### src/rtl/txn_dispatcher_if.sv
// Bundles the request, response and store command buses of txn_dispatcher.
// The dispatcher connects through the slave modport; its environment uses master.
interface txn_dispatcher_if;
  logic        req_valid;
  logic        req_ready;
  logic [31:0] req_key;
  logic [31:0] req_amount;
  logic        req_kind;

  logic        rsp_valid;
  logic        rsp_ready;
  logic [31:0] rsp_key;
  logic [31:0] rsp_balance;
  logic [1:0]  rsp_status;

  logic        ram_enable;
  logic        write_enable;
  logic [31:0] key;
  logic [1:0]  signal;
  logic [31:0] transact_value;
  logic        transact_kind;
  logic [31:0] value_addr;
  logic [31:0] updated_value;

  modport slave (
    input  req_valid, req_key, req_amount, req_kind, rsp_ready, value_addr, updated_value,
    output req_ready, rsp_valid, rsp_key, rsp_balance, rsp_status,
    output ram_enable, write_enable, key, signal, transact_value, transact_kind
  );

  modport master (
    output req_valid, req_key, req_amount, req_kind, rsp_ready, value_addr, updated_value,
    input  req_ready, rsp_valid, rsp_key, rsp_balance, rsp_status,
    input  ram_enable, write_enable, key, signal, transact_value, transact_kind
  );
endinterface

### src/rtl/txn_dispatcher.sv
// Queues account transactions and sequences search/check/transact commands to the store.
// Optional macro TXN_STATS_EN adds saturating per-status response counters.
module txn_dispatcher #(
  parameter int          FIFO_DEPTH     = 4,
  parameter int          FIFO_AW        = 2,
  parameter int          STORE_LAT      = 4,
  parameter logic [31:0] NOT_FOUND_ADDR = 32'hFFFF_FFFF
) (
  input  logic              clock,
  input  logic              reset_n,
  txn_dispatcher_if.slave   bus
`ifdef TXN_STATS_EN
  ,
  output logic [31:0]       stat_ok,
  output logic [31:0]       stat_reject,
  output logic [31:0]       stat_notfound
`endif
);

  localparam int CNT_W = (STORE_LAT > 1) ? $clog2(STORE_LAT) : 1;
  localparam logic [CNT_W-1:0]   CNT_LOAD = CNT_W'(STORE_LAT - 1);
  localparam logic [CNT_W-1:0]   CNT_ZERO = {CNT_W{1'b0}};
  localparam logic [FIFO_AW:0]   DEPTH_C  = (FIFO_AW + 1)'(FIFO_DEPTH);

  localparam logic [1:0] SIG_SEARCH = 2'd0;
  localparam logic [1:0] SIG_IDLE   = 2'd1;
  localparam logic [1:0] SIG_TXN    = 2'd2;

  localparam logic [1:0] ST_OK        = 2'd0;
  localparam logic [1:0] ST_REJECT    = 2'd1;
  localparam logic [1:0] ST_NOT_FOUND = 2'd2;

  typedef enum logic [2:0] {
    S_IDLE     = 3'd0,
    S_SEARCH   = 3'd1,
    S_CHECK    = 3'd2,
    S_TRANSACT = 3'd3,
    S_RESP     = 3'd4
  } state_e;

  state_e state_q, state_d;

  logic [64:0]        fifo_mem_q [FIFO_DEPTH];
  logic [64:0]        fifo_mem_d [FIFO_DEPTH];
  logic [FIFO_AW-1:0] wptr_q, wptr_d, rptr_q, rptr_d;
  logic [FIFO_AW:0]   count_q, count_d;
  logic               push_s, pop_s, full_s, empty_s;
  logic [31:0]        head_key_s, head_amt_s;
  logic               head_kind_s;

  logic [CNT_W-1:0]   cnt_q, cnt_d;
  logic [31:0]        wk_key_q, wk_key_d, wk_amt_q, wk_amt_d;
  logic               wk_kind_q, wk_kind_d;
  logic [31:0]        bal_q, bal_d, vaddr_q, vaddr_d;
  logic               not_found_s, reject_s;

  logic               ram_enable_q, ram_enable_d;
  logic [31:0]        key_q, key_d;
  logic [1:0]         signal_q, signal_d;
  logic [31:0]        tv_q, tv_d;
  logic               tk_q, tk_d;
  logic               rsp_valid_q, rsp_valid_d;
  logic [31:0]        rsp_key_q, rsp_key_d, rsp_balance_q, rsp_balance_d;
  logic [1:0]         rsp_status_q, rsp_status_d;

  assign full_s      = (count_q == DEPTH_C);
  assign empty_s     = (count_q == {(FIFO_AW + 1){1'b0}});
  assign push_s      = bus.req_valid && !full_s;
  assign pop_s       = (state_q == S_IDLE) && !empty_s;
  assign head_key_s  = fifo_mem_q[rptr_q][64:33];
  assign head_amt_s  = fifo_mem_q[rptr_q][32:1];
  assign head_kind_s = fifo_mem_q[rptr_q][0];

  assign not_found_s = (vaddr_q == NOT_FOUND_ADDR);
  assign reject_s    = !wk_kind_q && (wk_amt_q > bal_q);

  assign bus.req_ready      = !full_s;
  assign bus.rsp_valid      = rsp_valid_q;
  assign bus.rsp_key        = rsp_key_q;
  assign bus.rsp_balance    = rsp_balance_q;
  assign bus.rsp_status     = rsp_status_q;
  assign bus.ram_enable     = ram_enable_q;
  assign bus.write_enable   = 1'b0;
  assign bus.key            = key_q;
  assign bus.signal         = signal_q;
  assign bus.transact_value = tv_q;
  assign bus.transact_kind  = tk_q;

  // FIFO pointer, occupancy and storage next-state
  always_comb begin
    fifo_mem_d = fifo_mem_q;
    wptr_d     = wptr_q;
    rptr_d     = rptr_q;
    count_d    = count_q;
    if (push_s) begin
      fifo_mem_d[wptr_q] = {bus.req_key, bus.req_amount, bus.req_kind};
      wptr_d             = wptr_q + FIFO_AW'(1);
    end else begin
      wptr_d = wptr_q;
    end
    if (pop_s) begin
      rptr_d = rptr_q + FIFO_AW'(1);
    end else begin
      rptr_d = rptr_q;
    end
    case ({push_s, pop_s})
      2'b10:   count_d = count_q + (FIFO_AW + 1)'(1);
      2'b01:   count_d = count_q - (FIFO_AW + 1)'(1);
      default: count_d = count_q;
    endcase
  end

  // FSM state register
  always_ff @(posedge clock or negedge reset_n) begin
    if (!reset_n) begin
      state_q <= S_IDLE;
    end else begin
      state_q <= state_d;
    end
  end

  // FSM next-state logic
  always_comb begin
    state_d = state_q;
    case (state_q)
      S_IDLE:     state_d = empty_s ? S_IDLE : S_SEARCH;
      S_SEARCH:   state_d = (cnt_q == CNT_ZERO) ? S_CHECK : S_SEARCH;
      S_CHECK:    state_d = (not_found_s || reject_s) ? S_RESP : S_TRANSACT;
      S_TRANSACT: state_d = (cnt_q == CNT_ZERO) ? S_RESP : S_TRANSACT;
      S_RESP:     state_d = bus.rsp_ready ? S_IDLE : S_RESP;
      default:    state_d = S_IDLE;
    endcase
  end

  // FSM outputs: store command bus, working registers and response
  always_comb begin
    cnt_d         = cnt_q;
    wk_key_d      = wk_key_q;
    wk_amt_d      = wk_amt_q;
    wk_kind_d     = wk_kind_q;
    bal_d         = bal_q;
    vaddr_d       = vaddr_q;
    ram_enable_d  = ram_enable_q;
    key_d         = key_q;
    signal_d      = signal_q;
    tv_d          = tv_q;
    tk_d          = tk_q;
    rsp_valid_d   = rsp_valid_q;
    rsp_key_d     = rsp_key_q;
    rsp_balance_d = rsp_balance_q;
    rsp_status_d  = rsp_status_q;
    case (state_q)
      S_IDLE: begin
        if (!empty_s) begin
          wk_key_d     = head_key_s;
          wk_amt_d     = head_amt_s;
          wk_kind_d    = head_kind_s;
          key_d        = head_key_s;
          signal_d     = SIG_SEARCH;
          tv_d         = 32'd0;
          ram_enable_d = 1'b1;
          cnt_d        = CNT_LOAD;
        end else begin
          ram_enable_d = 1'b0;
        end
      end
      S_SEARCH: begin
        if (cnt_q == CNT_ZERO) begin
          bal_d    = bus.updated_value;
          vaddr_d  = bus.value_addr;
          signal_d = SIG_IDLE;
        end else begin
          cnt_d = cnt_q - CNT_W'(1);
        end
      end
      S_CHECK: begin
        // Rejected and absent keys finish here without touching the store
        if (not_found_s) begin
          rsp_valid_d   = 1'b1;
          rsp_key_d     = wk_key_q;
          rsp_balance_d = 32'd0;
          rsp_status_d  = ST_NOT_FOUND;
          ram_enable_d  = 1'b0;
        end else if (reject_s) begin
          rsp_valid_d   = 1'b1;
          rsp_key_d     = wk_key_q;
          rsp_balance_d = bal_q;
          rsp_status_d  = ST_REJECT;
          ram_enable_d  = 1'b0;
        end else begin
          signal_d = SIG_TXN;
          tv_d     = wk_amt_q;
          tk_d     = wk_kind_q;
          cnt_d    = CNT_LOAD;
        end
      end
      S_TRANSACT: begin
        if (cnt_q == CNT_ZERO) begin
          rsp_valid_d   = 1'b1;
          rsp_key_d     = wk_key_q;
          rsp_balance_d = bus.updated_value;
          rsp_status_d  = ST_OK;
          signal_d      = SIG_IDLE;
          ram_enable_d  = 1'b0;
        end else begin
          cnt_d = cnt_q - CNT_W'(1);
        end
      end
      S_RESP: begin
        if (bus.rsp_ready) begin
          rsp_valid_d = 1'b0;
        end else begin
          rsp_valid_d = 1'b1;
        end
      end
      default: begin
        signal_d     = SIG_IDLE;
        ram_enable_d = 1'b0;
        rsp_valid_d  = 1'b0;
      end
    endcase
  end

  // Datapath, FIFO and output registers
  always_ff @(posedge clock or negedge reset_n) begin
    if (!reset_n) begin
      for (int i = 0; i < FIFO_DEPTH; i++) begin
        fifo_mem_q[i] <= 65'd0;
      end
      wptr_q        <= {FIFO_AW{1'b0}};
      rptr_q        <= {FIFO_AW{1'b0}};
      count_q       <= {(FIFO_AW + 1){1'b0}};
      cnt_q         <= CNT_ZERO;
      wk_key_q      <= 32'd0;
      wk_amt_q      <= 32'd0;
      wk_kind_q     <= 1'b0;
      bal_q         <= 32'd0;
      vaddr_q       <= 32'd0;
      ram_enable_q  <= 1'b0;
      key_q         <= 32'd0;
      signal_q      <= SIG_IDLE;
      tv_q          <= 32'd0;
      tk_q          <= 1'b0;
      rsp_valid_q   <= 1'b0;
      rsp_key_q     <= 32'd0;
      rsp_balance_q <= 32'd0;
      rsp_status_q  <= ST_OK;
    end else begin
      fifo_mem_q    <= fifo_mem_d;
      wptr_q        <= wptr_d;
      rptr_q        <= rptr_d;
      count_q       <= count_d;
      cnt_q         <= cnt_d;
      wk_key_q      <= wk_key_d;
      wk_amt_q      <= wk_amt_d;
      wk_kind_q     <= wk_kind_d;
      bal_q         <= bal_d;
      vaddr_q       <= vaddr_d;
      ram_enable_q  <= ram_enable_d;
      key_q         <= key_d;
      signal_q      <= signal_d;
      tv_q          <= tv_d;
      tk_q          <= tk_d;
      rsp_valid_q   <= rsp_valid_d;
      rsp_key_q     <= rsp_key_d;
      rsp_balance_q <= rsp_balance_d;
      rsp_status_q  <= rsp_status_d;
    end
  end

`ifdef TXN_STATS_EN
  logic [31:0] stat_ok_q, stat_ok_d, stat_rej_q, stat_rej_d, stat_nf_q, stat_nf_d;
  logic        rsp_hs_s;

  function automatic logic [31:0] sat_inc(input logic [31:0] v, input logic en);
    return (en && (v != 32'hFFFF_FFFF)) ? (v + 32'd1) : v;
  endfunction

  assign rsp_hs_s      = rsp_valid_q && bus.rsp_ready;
  assign stat_ok       = stat_ok_q;
  assign stat_reject   = stat_rej_q;
  assign stat_notfound = stat_nf_q;

  // Per-status counters advance on the response handshake
  always_comb begin
    stat_ok_d  = sat_inc(stat_ok_q,  rsp_hs_s && (rsp_status_q == ST_OK));
    stat_rej_d = sat_inc(stat_rej_q, rsp_hs_s && (rsp_status_q == ST_REJECT));
    stat_nf_d  = sat_inc(stat_nf_q,  rsp_hs_s && (rsp_status_q == ST_NOT_FOUND));
  end

  // Statistics registers
  always_ff @(posedge clock or negedge reset_n) begin
    if (!reset_n) begin
      stat_ok_q  <= 32'd0;
      stat_rej_q <= 32'd0;
      stat_nf_q  <= 32'd0;
    end else begin
      stat_ok_q  <= stat_ok_d;
      stat_rej_q <= stat_rej_d;
      stat_nf_q  <= stat_nf_d;
    end
  end
`endif

endmodule

### src/flat_wrapper.sv
// flat-port wrapper written by rule: the top's interface ports become plain ports
module txn_dispatcher_flat 
#(
  parameter int          FIFO_DEPTH     = 4,
  parameter int          FIFO_AW        = 2,
  parameter int          STORE_LAT      = 4,
  parameter logic [31:0] NOT_FOUND_ADDR = 32'hFFFF_FFFF
)
  (clock, reset_n, bus_req_valid, bus_req_key, bus_req_amount, bus_req_kind, bus_rsp_ready, bus_value_addr, bus_updated_value, bus_req_ready, bus_rsp_valid, bus_rsp_key, bus_rsp_balance, bus_rsp_status, bus_ram_enable, bus_write_enable, bus_key, bus_signal, bus_transact_value, bus_transact_kind);
  txn_dispatcher_if bus_i ();
  input  logic clock;
  input  logic reset_n;
  input wire logic [$bits(bus_i.req_valid)-1:0] bus_req_valid;
  input wire logic [$bits(bus_i.req_key)-1:0] bus_req_key;
  input wire logic [$bits(bus_i.req_amount)-1:0] bus_req_amount;
  input wire logic [$bits(bus_i.req_kind)-1:0] bus_req_kind;
  input wire logic [$bits(bus_i.rsp_ready)-1:0] bus_rsp_ready;
  input wire logic [$bits(bus_i.value_addr)-1:0] bus_value_addr;
  input wire logic [$bits(bus_i.updated_value)-1:0] bus_updated_value;
  output wire logic [$bits(bus_i.req_ready)-1:0] bus_req_ready;
  output wire logic [$bits(bus_i.rsp_valid)-1:0] bus_rsp_valid;
  output wire logic [$bits(bus_i.rsp_key)-1:0] bus_rsp_key;
  output wire logic [$bits(bus_i.rsp_balance)-1:0] bus_rsp_balance;
  output wire logic [$bits(bus_i.rsp_status)-1:0] bus_rsp_status;
  output wire logic [$bits(bus_i.ram_enable)-1:0] bus_ram_enable;
  output wire logic [$bits(bus_i.write_enable)-1:0] bus_write_enable;
  output wire logic [$bits(bus_i.key)-1:0] bus_key;
  output wire logic [$bits(bus_i.signal)-1:0] bus_signal;
  output wire logic [$bits(bus_i.transact_value)-1:0] bus_transact_value;
  output wire logic [$bits(bus_i.transact_kind)-1:0] bus_transact_kind;
  assign bus_i.req_valid = bus_req_valid;
  assign bus_i.req_key = bus_req_key;
  assign bus_i.req_amount = bus_req_amount;
  assign bus_i.req_kind = bus_req_kind;
  assign bus_i.rsp_ready = bus_rsp_ready;
  assign bus_i.value_addr = bus_value_addr;
  assign bus_i.updated_value = bus_updated_value;
  assign bus_req_ready = bus_i.req_ready;
  assign bus_rsp_valid = bus_i.rsp_valid;
  assign bus_rsp_key = bus_i.rsp_key;
  assign bus_rsp_balance = bus_i.rsp_balance;
  assign bus_rsp_status = bus_i.rsp_status;
  assign bus_ram_enable = bus_i.ram_enable;
  assign bus_write_enable = bus_i.write_enable;
  assign bus_key = bus_i.key;
  assign bus_signal = bus_i.signal;
  assign bus_transact_value = bus_i.transact_value;
  assign bus_transact_kind = bus_i.transact_kind;
  txn_dispatcher #(.FIFO_DEPTH(FIFO_DEPTH), .FIFO_AW(FIFO_AW), .STORE_LAT(STORE_LAT), .NOT_FOUND_ADDR(NOT_FOUND_ADDR)) u_core (.clock(clock), .reset_n(reset_n), .bus(bus_i));
endmodule
### config.mk
export PLATFORM = asap7
export DESIGN_NAME = txn_dispatcher_flat
export DESIGN_NICKNAME = d
export VERILOG_FILES = /design/src/rtl/txn_dispatcher_if.sv /design/src/rtl/txn_dispatcher.sv /design/src/flat_wrapper.sv
export SDC_FILE = /design/constraint.sdc
export NUM_CORES = 1
export LEC_CHECK = 0
export BUFFER_PORTS_ARGS = -buffer_cell BUFx4_ASAP7_75t_R
export CAP_MARGIN = 20
export CORE_MARGIN = 0.5
export CORE_UTILIZATION = 60
export CORNER = TC
export CTS_CLUSTER_DIAMETER = 10
export DETAILED_ROUTE_END_ITERATION = 8
export GPL_TIMING_DRIVEN = 0
export PLACE_DENSITY = 0.82
export SLEW_MARGIN = 15
export SYNTH_ARGS = -nofsm -noshare
export SYNTH_HDL_FRONTEND = slang
export SYNTH_SLANG_ARGS = --single-unit
export TNS_END_PERCENT = 5
### constraint.sdc
# times in ps, capacitances in fF
create_clock -name clock -period 570 [get_ports clock]
set_input_delay 0 -clock clock [delete_from_list [all_inputs] [get_ports clock]]
set_output_delay 0 -clock clock [all_outputs]
set_load 5 [all_outputs]
==> metrics.yaml, run 1 <==
sta:
  setup-violations-final: 0
  rsz0062_at_grt: "no"
  hold-worst-slack_ps: 0.420
  max_slew_margin_pct: 15.0
  finalCritPeriodShare_pct: 90.1
  layout_min_cycle_time_ps: 514
  max_slew.worst_pin.slew_ps: 272
  maxSlewViolCount: 0
  hold_viol: 0
  max_freq_mhz: 1950
  fin_skew_ps: 16.6
final_layout:
  fin_nets: 4096
  postLayoutCellArea_um2: 484
  final_common_cell: "BUFx2"
  regArea_um2: 191
  multi_input_area_um2: 147
  insertedDiodeCount: 0
  fin_cells: 4163
  layout-drive-gt1-share_pct: 37.5
  layout_common_cells: "BUFx2, DFFASRHQNx1, TIEHIx1, NOR2x1, AO21x1"
  syn_to_final_growth_pct: 33.4
  n_fill_cell: 2425
global_routing:
  grt_first_pass_wirelength_um: 15900
  grt_pass1_vias: 28400
  track_usage_pct: 19.4
  grt_max_degree: 112
  grt_overflow_total: 0
clock_network:
  cts_max_level: 1
  clock-sinks: 504
  clock_path_buffers: 3
  cts.clk_slew.worst_paths_ps: 38
  numCtsBuffers: 28
  insertion_delay_ps: 109
  cts_tree: "done"
  ctsRootBufferMaster: "BUFx8"
floorplan:
  coreArea_um2: 596
  die_width_um: 25.6
  die_area_um2: 655
  io_pins: 270
  fp-row-count: 90
  initial_utilization_pct: 60.9
  die_y_um: 25.6
yosys:
  syn_inst: 2441
  ys_seq_area_share_pct: 52.6
  syn_avg_cell_area_um2: 0.149
  yosysWarnings: 1
  synth-seq-cells: 504
  synth_area_um2: 363
  synth_cell_types: 38
hold_path:
  hp-class: "in -> reg"
  min_from: "bus_req_amount[17]"
drt:
  vias: 31300
  routedWlPerCell_um: 2.62
  first_pass_iters: 6
  drc_errors: 0
  drtIter0Drc: 951
  final_antenna_net_count: 0
  viasPerCell: 7.53
  routed_wl_um: 10900
critical_path:
  rrSetupSlack_ps: 56
  cp-end-kind: "register"
  path_class: "reg -> reg"
  crit_chain: "OR4x1, OR5x1, OR4x1, AND4x2, AND3x1, AO32x1, BUFx3, BUFx6f, BUFx3, OAI21x1, OA21x2"
  start_kind: "register"
  required_ps: 652
  max_stage_delay_ps: 77
  worstSetupStartpoint: "u_core.vaddr_q[23]"
  r2r_start: "u_core.vaddr_q[23]"
  worst_path_max_delay_cell: "DFFASRHQNx1"
  ff2ff_path_depth: 11
  endpoint: "u_core.bus.rsp_key[9]"
  critical_path.max_fanout: 10
  arrival_ps: 595
  reg2reg_to: "u_core.bus.rsp_key[9]"
placement:
  dp_hpwl_um: 6520
  gp_congestion: 0.612
  placedInstanceArea_um2: 420
  port-buffer-count: 268
  dp_cells: 3397
flow_run:
  cap_violations: 0
pwr:
  power_density_nw_per_um2: 13600
  vdd_drop_max_mv: 4.75
  leakagePower_nw: 331
outcome:
  status: "completed"
-- worst min-delay path by stage --
| stage | endpoint | cells past startpoint |
|---|---|---|
| global placement | u_core.vaddr_q[15] | 2 |
| CTS | u_core.vaddr_q[25] | 5 |
| finish | u_core.fifo_mem_q[18] | 6 |
| detailed placement | u_core.bus.rsp_key[15] | 1 |
| global route | u_core.fifo_mem_q[18] | 6 |
| floorplan | u_core.bus.signal[0] | 0 |
-- synthesized netlist by cell type, drive strengths merged --
| cell type | n | share of area (%) |
|---|---|---|
| DFFASRHQN | 504 | 53 |
| NOR2 | 361 | 8.7 |
| AO21 | 351 | 8.5 |
| INV | 243 | 2.9 |
| BUF | 185 | 3.9 |
| NAND2 | 127 | 3.1 |
| OAI21 | 110 | 3.5 |
| OR3 | 106 | 2.6 |
| OA21 | 97 | 2.7 |
| AND2 | 59 | 1.4 |
| OA211 | 59 | 1.9 |
| AOI21 | 40 | 1.3 |
| AO32 | 37 | 1.2 |
| AO221 | 33 | 1.3 |
| AND4 | 32 | 0.90 |
| XNOR2 | 23 | 1.0 |
| AND3 | 12 | 0.29 |
| OR2 | 12 | 0.29 |
| OR4 | 8 | 0.22 |
| XOR2 | 7 | 0.31 |
| AO22 | 6 | 0.22 |
| AOI22 | 6 | 0.24 |
| OR5 | 4 | 0.13 |
| AO222 | 3 | 0.14 |
| MAJ | 3 | 0.11 |
| OA22 | 3 | 0.12 |
| AND5 | 2 | 0.064 |
| AOI221 | 2 | 0.11 |
| AO211 | 1 | 0.064 |
| AO31 | 1 | 0.064 |
| NOR3 | 1 | 0.044 |
| OAI22 | 1 | 0.040 |
| TIEHI | 1 | 0.012 |
| TIELO | 1 | 0.012 |
-- what timing repair did --
action                                  CTS  global route
setup buffers                             0             0
hold endpoints to repair                716            28
hold buffers                            690            26
gates resized for setup                   0             0
endpoints found under the setup margin    0             0
-- critical path: cells and delay by family (launching register included) --
kind,cells,cell delay (ps)
AOI/OAI and AO/OA,3,78
buffers and inverters,3,93
DFF,1,77
and+or+nand+nor,5,223
-- sequential cells by signal, indices dropped and copies added (netlist names), 32 cells and up --
register / count
u_core.vaddr_q: 32
u_core.fifo_mem_q: 260
u_core.bus.transact_value: 32
u_core.wk_key_q: 32
u_core.wk_amt_q: 32
u_core.bus.rsp_key: 32
u_core.bal_q: 32
u_core.bus.rsp_balance: 32
-- layout make-up --
cell class	instances	area share (%)
multi-input combinational	1507	30.4
inverter	243	2.20
timing repair buffer	989	16.9
clock buffer	39	2.17
sequential	504	39.5
clock inverter	11	0.316
buffer	185	2.92
tie	505	4.56
tap	180	1.08
-- kinds of logic after synthesis --
group | share of synthesized area [%]
other cells | 0.0241
compound gates | 21.4
simple gates | 17.7
flops | 52.6
fa+ha+maj | 0.108
buf+inv | 6.82
xor+xnor | 1.33
-- power breakdown --
group / internal, mW / switching (mW) / leakage (nW)
clock: 0.398 / 0.390 / 17.8
sequential: 1.78 / 0.465 / 86.7
combinational: 1.70 / 1.84 / 226
total: 3.89 / 2.70 / 331
-- through the flow --
step                setup TNS (ps)  total power, mW  setup slack [ps]  utilization [%]
finish                           0             6.58              56.2             81.3
global route                     0             6.73              63.8             81.3
CTS                              0             6.44              87.8             81.0
detailed placement               0             5.44              88.5             70.5
global placement              -145             5.38              -145             70.1
floorplan                        0             4.73               147                -
-- layer usage --
metal | GRT usage, % | wire length [µm] | vias to the layer above
M1 | - | - | 10700
M2 | 43.0 | 2890 | 16600
M3 | 42.8 | 5740 | 3707
M4 | 4.16 | 1850 | 410
M5 | 4.69 | 425 | 8
M6 | 0 | 4 | 2
M7 | 0 | 2 | -
Power figures use the tool's default switching activity.
==> run 2, diff against run 1 <==
--- a/config.mk
+++ b/config.mk
@@ -14,6 +14,7 @@
 export DETAILED_ROUTE_END_ITERATION = 8
 export GPL_TIMING_DRIVEN = 0
 export PLACE_DENSITY = 0.82
+export REMOVE_ABC_BUFFERS = 1
 export SLEW_MARGIN = 15
 export SYNTH_ARGS = -nofsm -noshare
 export SYNTH_HDL_FRONTEND = slang
==> run 2 against run 1 <==
Effect of this change:
- routed wire length shrank 13%
- global-route usage is 2.4 points lower
- sequential power hardly changed
- fmax fell by 6.5%
- cell count decreased by 1.3%
- highest routed layer is now M6
- first-iteration DRC count decreased by 11%
- non-clock buffer count shrank 59
- critical path type unchanged
- the run now ends with hold timing, slew limit unresolved
==> metrics.yaml, run 2 (synthesis gave the netlist of run 1 again) <==
pwr:
  total_power_mw: 6.67
  combPwrFrac_pct: 54.3
  switchingPower_mw: 2.65
  leakagePower_nw: 353
  power_density_nw_per_um2: 13500
  clkPwrFrac_pct: 12.0
  vdd_drop_max_mv: 5.14
  power_frac_seq_pct: 33.7
  intPower_mw: 4.02
  p_sw_share_pct: 39.7
clock_network:
  clock-sinks: 504
  numCtsBuffers: 30
  cts_tree: "done"
  insertion_delay_ps: 107
  clock_path_buffers: 3
  cts.clk_slew.worst_paths_ps: 19
  cts_max_level: 1
  ctsRootBufferMaster: "BUFx8"
final_layout:
  largest_reg_flops: 260
  finish.utilization_pct: 82.6
  final_common_cell: "BUFx2"
  insertedDiodeCount: 0
  postLayoutCellArea_um2: 492
  layout_common_cells: "BUFx2, DFFASRHQNx1, TIEHIx1, NOR2x1, AO21x1"
  fin_nets: 4040
  syn_to_final_growth_pct: 35.6
  regMostFlops: "u_core.fifo_mem_q"
  n_fill_cell: 2311
  layout-drive-gt1-share_pct: 36.7
placement:
  port-buffer-count: 268
  placedInstanceArea_um2: 425
  dp_hpwl_um: 5760
  gp_congestion: 0.562
flow_run:
  cap_violations: 0
sta:
  max_freq_mhz: 1820
  max_slew.worst_pin.slew_ps: 358
  setup-violations-final: 0
  hold-worst-slack_ps: -2.03
  fin_setup_tns_ps: 0
  max_slew_margin_pct: -11.8
  rsz0062_at_grt: "no"
  fin_skew_ps: 14.4
  hold_viol: 1
  finalCritPeriodShare_pct: 96.4
  maxSlewViolCount: 51
  layout_min_cycle_time_ps: 549
critical_path:
  path_class: "reg -> reg"
  worst_path_max_delay_cell: "DFFASRHQNx1"
  crit_buf_inv: 4
  required_ps: 650
  critical_path.max_fanout: 64
  crit_chain: "BUFx6f, BUFx6f, INVx2, AND4x2, AND3x1, AO32x2, BUFx12f, OR2x6, OA21x2"
  cp_top_family: "buffers and inverters"
  cpMostUsedCell: "BUFx6f"
  max_stage_delay_ps: 75
  arrival_ps: 629
  cp-end-kind: "register"
  start_kind: "register"
drt:
  route.m3.wl_um: 5160
  viasPerCell: 7.28
  drtIter0Drc: 843
  routedWlPerCell_um: 2.31
  routed_wl_um: 9500
  final_antenna_net_count: 0
  vias: 29900
  first_pass_iters: 4
  wl_m2_um: 2750
  drc_errors: 0
  wl_m4_um: 1360
global_routing:
  grt_pass1_vias: 27800
  grt_overflow_total: 0
  track_usage_pct: 17.0
  grt_max_degree: 112
  grt_first_pass_wirelength_um: 14500
hold_path:
  hp-class: "in -> async"
floorplan:
  fp-row-count: 90
  coreArea_um2: 596
  die_width_um: 25.6
  die_area_um2: 655
  initial_utilization_pct: 60.9
  die_y_um: 25.6
  io_pins: 270
outcome:
  violations: "hold timing, slew limit"
  status: "finished with violations"
run 2: per-layer routing:
metal | track usage, % | up-vias | share of wire (%)
M7 | 0 | - | 0
M6 | 0 | 0 | 0.021
M5 | 2.41 | 2 | 2.4
M4 | 3.18 | 279 | 14
M3 | 38.6 | 2965 | 54
M2 | 38.6 | 16100 | 29
M1 | - | 10500 | -
run 2: final timing paths:
| kind | from | endpoint | slack (ps) | cells past startpoint |
|---|---|---|---|---|
| max | u_core.state_q[1] | u_core.bus.rsp_key[2] | 21 | 9 |
| min | reset_n | u_core.vaddr_q[20] | -2 | 7 |
| max in group asynchronous | reset_n | u_core.bus.rsp_balance[10] | 334 | 8 |
| min reg2reg | u_core.bus.signal[1] | u_core.bus.signal[1] | 59 | 1 |
| min in group clock | bus_req_amount[26] | u_core.fifo_mem_q[222] | 4 | 6 |
| max reg2reg | u_core.state_q[1] | u_core.bus.rsp_key[2] | 21 | 9 |
run 2: area by class of cell:
cell class | count | area [µm²] | area share, %
timing repair buffer | 1115 | 102 | 20.8
tap | 180 | 5.25 | 1.07
clock inverter | 19 | 3.43 | 0.696
sequential | 504 | 191 | 38.8
tie | 505 | 22.1 | 4.49
inverter | 243 | 10.7 | 2.17
clock buffer | 36 | 10.1 | 2.05
multi-input combinational | 1508 | 147 | 29.9
run 2: per-stage QoR:
stage                     worst slack (ps)  hold slack [ps]  std cells
final                                 20.7            -2.03       4110
after floorplan                       -665            -26.7       2759
after CTS                             19.2            -28.9       4059
after global routing                  14.8            -1.49       4110
after global placement               -1098             32.6       3207
after detailed placement             -97.5             14.5       3326
run 2: worst reg2reg max path, stage by stage, from the launching register on:
cell and delay [ps]:
DFFASRHQNx1 75, BUFx6f 34, BUFx6f 30, INVx2 68, AND4x2 68, AND3x1 27
AO32x2 58, BUFx12f 35, OR2x6 62, OA21x2 68
run 2: repair_timing:
item	4_1_cts	5_1_grt
cloned	1	0
hold endpoints to repair	867	23
pin swaps	1	1
hold buffers	677	46
setup buffers	0	2
endpoints found under the setup margin	99	18
run 2: power by group through the flow:
stage               combinational, mW  sequential (mW)  clock (mW)
finish                           3.62             2.24       0.801
global route                     3.74             2.27       0.829
CTS                              3.53             2.23       0.800
detailed placement               3.28             2.25           0
global placement                 3.02             2.32           0
floorplan                        2.50             2.26           0
==> run 3, diff against run 2 <==
--- a/config.mk
+++ b/config.mk
@@ -5,15 +5,15 @@
 export SDC_FILE = /design/constraint.sdc
 export NUM_CORES = 1
 export LEC_CHECK = 0
-export BUFFER_PORTS_ARGS = -buffer_cell BUFx4_ASAP7_75t_R
 export CAP_MARGIN = 20
 export CORE_MARGIN = 0.5
 export CORE_UTILIZATION = 60
 export CORNER = TC
-export CTS_CLUSTER_DIAMETER = 10
+export CTS_CLUSTER_DIAMETER = 20
 export DETAILED_ROUTE_END_ITERATION = 8
+export DONT_BUFFER_PORTS = 1
 export GPL_TIMING_DRIVEN = 0
-export PLACE_DENSITY = 0.82
+export PLACE_DENSITY = 0.78
 export REMOVE_ABC_BUFFERS = 1
 export SLEW_MARGIN = 15
 export SYNTH_ARGS = -nofsm -noshare
==> run 3 against run 2 <==
Effect of this change:
- the flow now finishes without violations
- fmax is 1.5% higher
- die area stayed put
- sequential cell count stayed put
- critical path depth is 2 higher
- total power is 0.58% higher
- clock power is 4.5% lower
==> metrics.yaml, run 3 (synthesis gave the netlist of run 1 again) <==
final_layout:
  regArea_um2: 191
  regMostFlops: "u_core.fifo_mem_q"
  fin_cells: 4118
  largest_reg_flops: 260
  final_common_cell: "BUFx2"
  fin_nets: 4051
  multi_input_area_um2: 147
  layout-drive-gt1-share_pct: 36.9
  layout_common_cells: "BUFx2, DFFASRHQNx1, TIEHIx1, NOR2x1, AO21x1"
  syn_to_final_growth_pct: 33.4
  n_fill_cell: 2251
  insertedDiodeCount: 0
sta:
  max_slew_margin_pct: 35.7
  max_freq_mhz: 1850
  rsz0062_at_grt: "no"
  layout_min_cycle_time_ps: 541
  fin_skew_ps: 13.5
  hold_viol: 0
  hold-worst-slack_ps: 5.47
  setup-violations-final: 0
  maxSlewViolCount: 0
  finalCritPeriodShare_pct: 95.0
  max_slew.worst_pin.slew_ps: 206
hold_path:
  holdPathStages: 7
  hp-class: "in -> reg"
floorplan:
  die_y_um: 25.6
  initial_utilization_pct: 60.9
  die_width_um: 25.6
  fp-row-count: 90
  coreArea_um2: 596
  die_area_um2: 655
  io_pins: 270
global_routing:
  grt_max_degree: 194
  grt_pass1_vias: 25900
  grt_overflow_total: 0
  grt_first_pass_wirelength_um: 13500
  track_usage_pct: 15.8
placement:
  gp_congestion: 0.541
  port-buffer-count: 0
  dp_hpwl_um: 5580
  dp_cells: 3061
critical_path:
  crit_buf_inv: 3
  cp-end-kind: "register"
  arrival_ps: 634
  cp_top_family: "simple AND/OR/NAND/NOR gates"
  required_ps: 662
  ff2ff_path_depth: 11
  start_kind: "register"
  critical_path.max_fanout: 21
  crit_cells: 11
  worst_path_max_delay_cell: "DFFASRHQNx1"
  crit_chain: "OR4x1, OR5x1, OR4x2, AND4x2, AND3x1, AO32x2, BUFx16f, OR2x2, BUFx10, BUFx12f, OA21x2"
  max_stage_delay_ps: 70
  path_class: "reg -> reg"
drt:
  vias: 30600
  routed_wl_um: 9960
  final_antenna_net_count: 0
  first_pass_iters: 5
  routedWlPerCell_um: 2.42
  viasPerCell: 7.42
  drtIter0Drc: 925
  drc_errors: 0
outcome:
  status: "completed"
clock_network:
  cts.clk_slew.worst_paths_ps: 18
  cts_tree: "done"
  insertion_delay_ps: 105
  clock-sinks: 504
  cts_max_level: 1
  numCtsBuffers: 27
  clock_path_buffers: 3
  ctsRootBufferMaster: "BUFx8"
pwr:
  leakagePower_nw: 339
  vdd_drop_max_mv: 4.52
  power_density_nw_per_um2: 13800
flow_run:
  cap_violations: 0
run 3: changes by cell type in the layout (fill, tap and decap cells not counted), moves of 2 or more:
cell / before / now
BUFx2: 724 / 1004
BUFx4: 267 / 0
BUFx10: 3 / 10
INVx3: 6 / 3
INVx5: 3 / 0
BUFx16f: 36 / 34
run 3: final timing paths:
path	from	to	slack, ps
min reg2reg	u_core.bus.rsp_status[1]	u_core.bus.rsp_status[1]	60
max	u_core.vaddr_q[6]	u_core.bus.rsp_balance[25]	29
min in group asynchronous	reset_n	u_core.fifo_mem_q[171]	25
max reg2reg	u_core.vaddr_q[6]	u_core.bus.rsp_balance[25]	29
min	bus_value_addr[12]	u_core.vaddr_q[12]	5
max in group asynchronous	reset_n	u_core.bus.signal[0]	283
run 3: worst register-to-register path: stages (launching register included):
cell	delay (ps)
DFFASRHQNx1	70
OR4x1	43
OR5x1	65
OR4x2	55
AND4x2	28
AND3x1	19
AO32x2	46
BUFx16f	29
OR2x2	61
BUFx10	43
BUFx12f	27
OA21x2	45
run 3: area by class of cell:
type                    instances  share of cell area, %
repair buffers               1129                   19.9
inverters                     243                   2.21
flip-flops and latches        504                   39.4
multi-input cells            1508                   30.4
well taps                     180                   1.08
clock buffers                  42                   2.17
clock inverters                 7                  0.241
tie cells                     505                   4.56
run 3: report_power, final:
group	switching (mW)	internal, mW
Sequential	0.470	1.78
Clock	0.374	0.392
Combinational	1.84	1.85
run 3: metrics by stage:
stage	setup TNS [ps]	total power, mW	util, %	area (µm²)	setup WS (ps)
3_3_place_gp	-255246	5.06	63.1	376	-1105
4_1_cts	0	6.34	76.4	455	3.99
2_1_floorplan	-127462	4.76	-	371	-665
6_report	0	6.71	81.3	484	28.7
3_5_place_dp	-4304	5.29	66.8	398	-96.2
5_1_grt	0	6.87	81.3	484	16.2
run 3: layer usage:
| metal | routed length (µm) | vias to the layer above | global-route usage [%] | part of all wire, % |
|---|---|---|---|---|
| M1 | - | 10600 | - | - |
| M2 | 2840 | 16400 | 37.7 | 28 |
| M3 | 5310 | 3236 | 34.5 | 53 |
| M4 | 1510 | 310 | 3.10 | 15 |
| M5 | 312 | 0 | 2.26 | 3.1 |
| M6 | 0 | 0 | 0 | 0 |
| M7 | 0 | - | 0 | 0 |
run 3: repair_timing:
item | 4_1_cts | 5_1_grt
setup buffers | 1 | 2
hold buffers | 624 | 375
endpoints found under the hold margin | 790 | 123
endpoints found under the setup margin | 77 | 28
pin swaps | 1 | 1
resized for setup | 1 | 1
gates cloned | 1 | 0
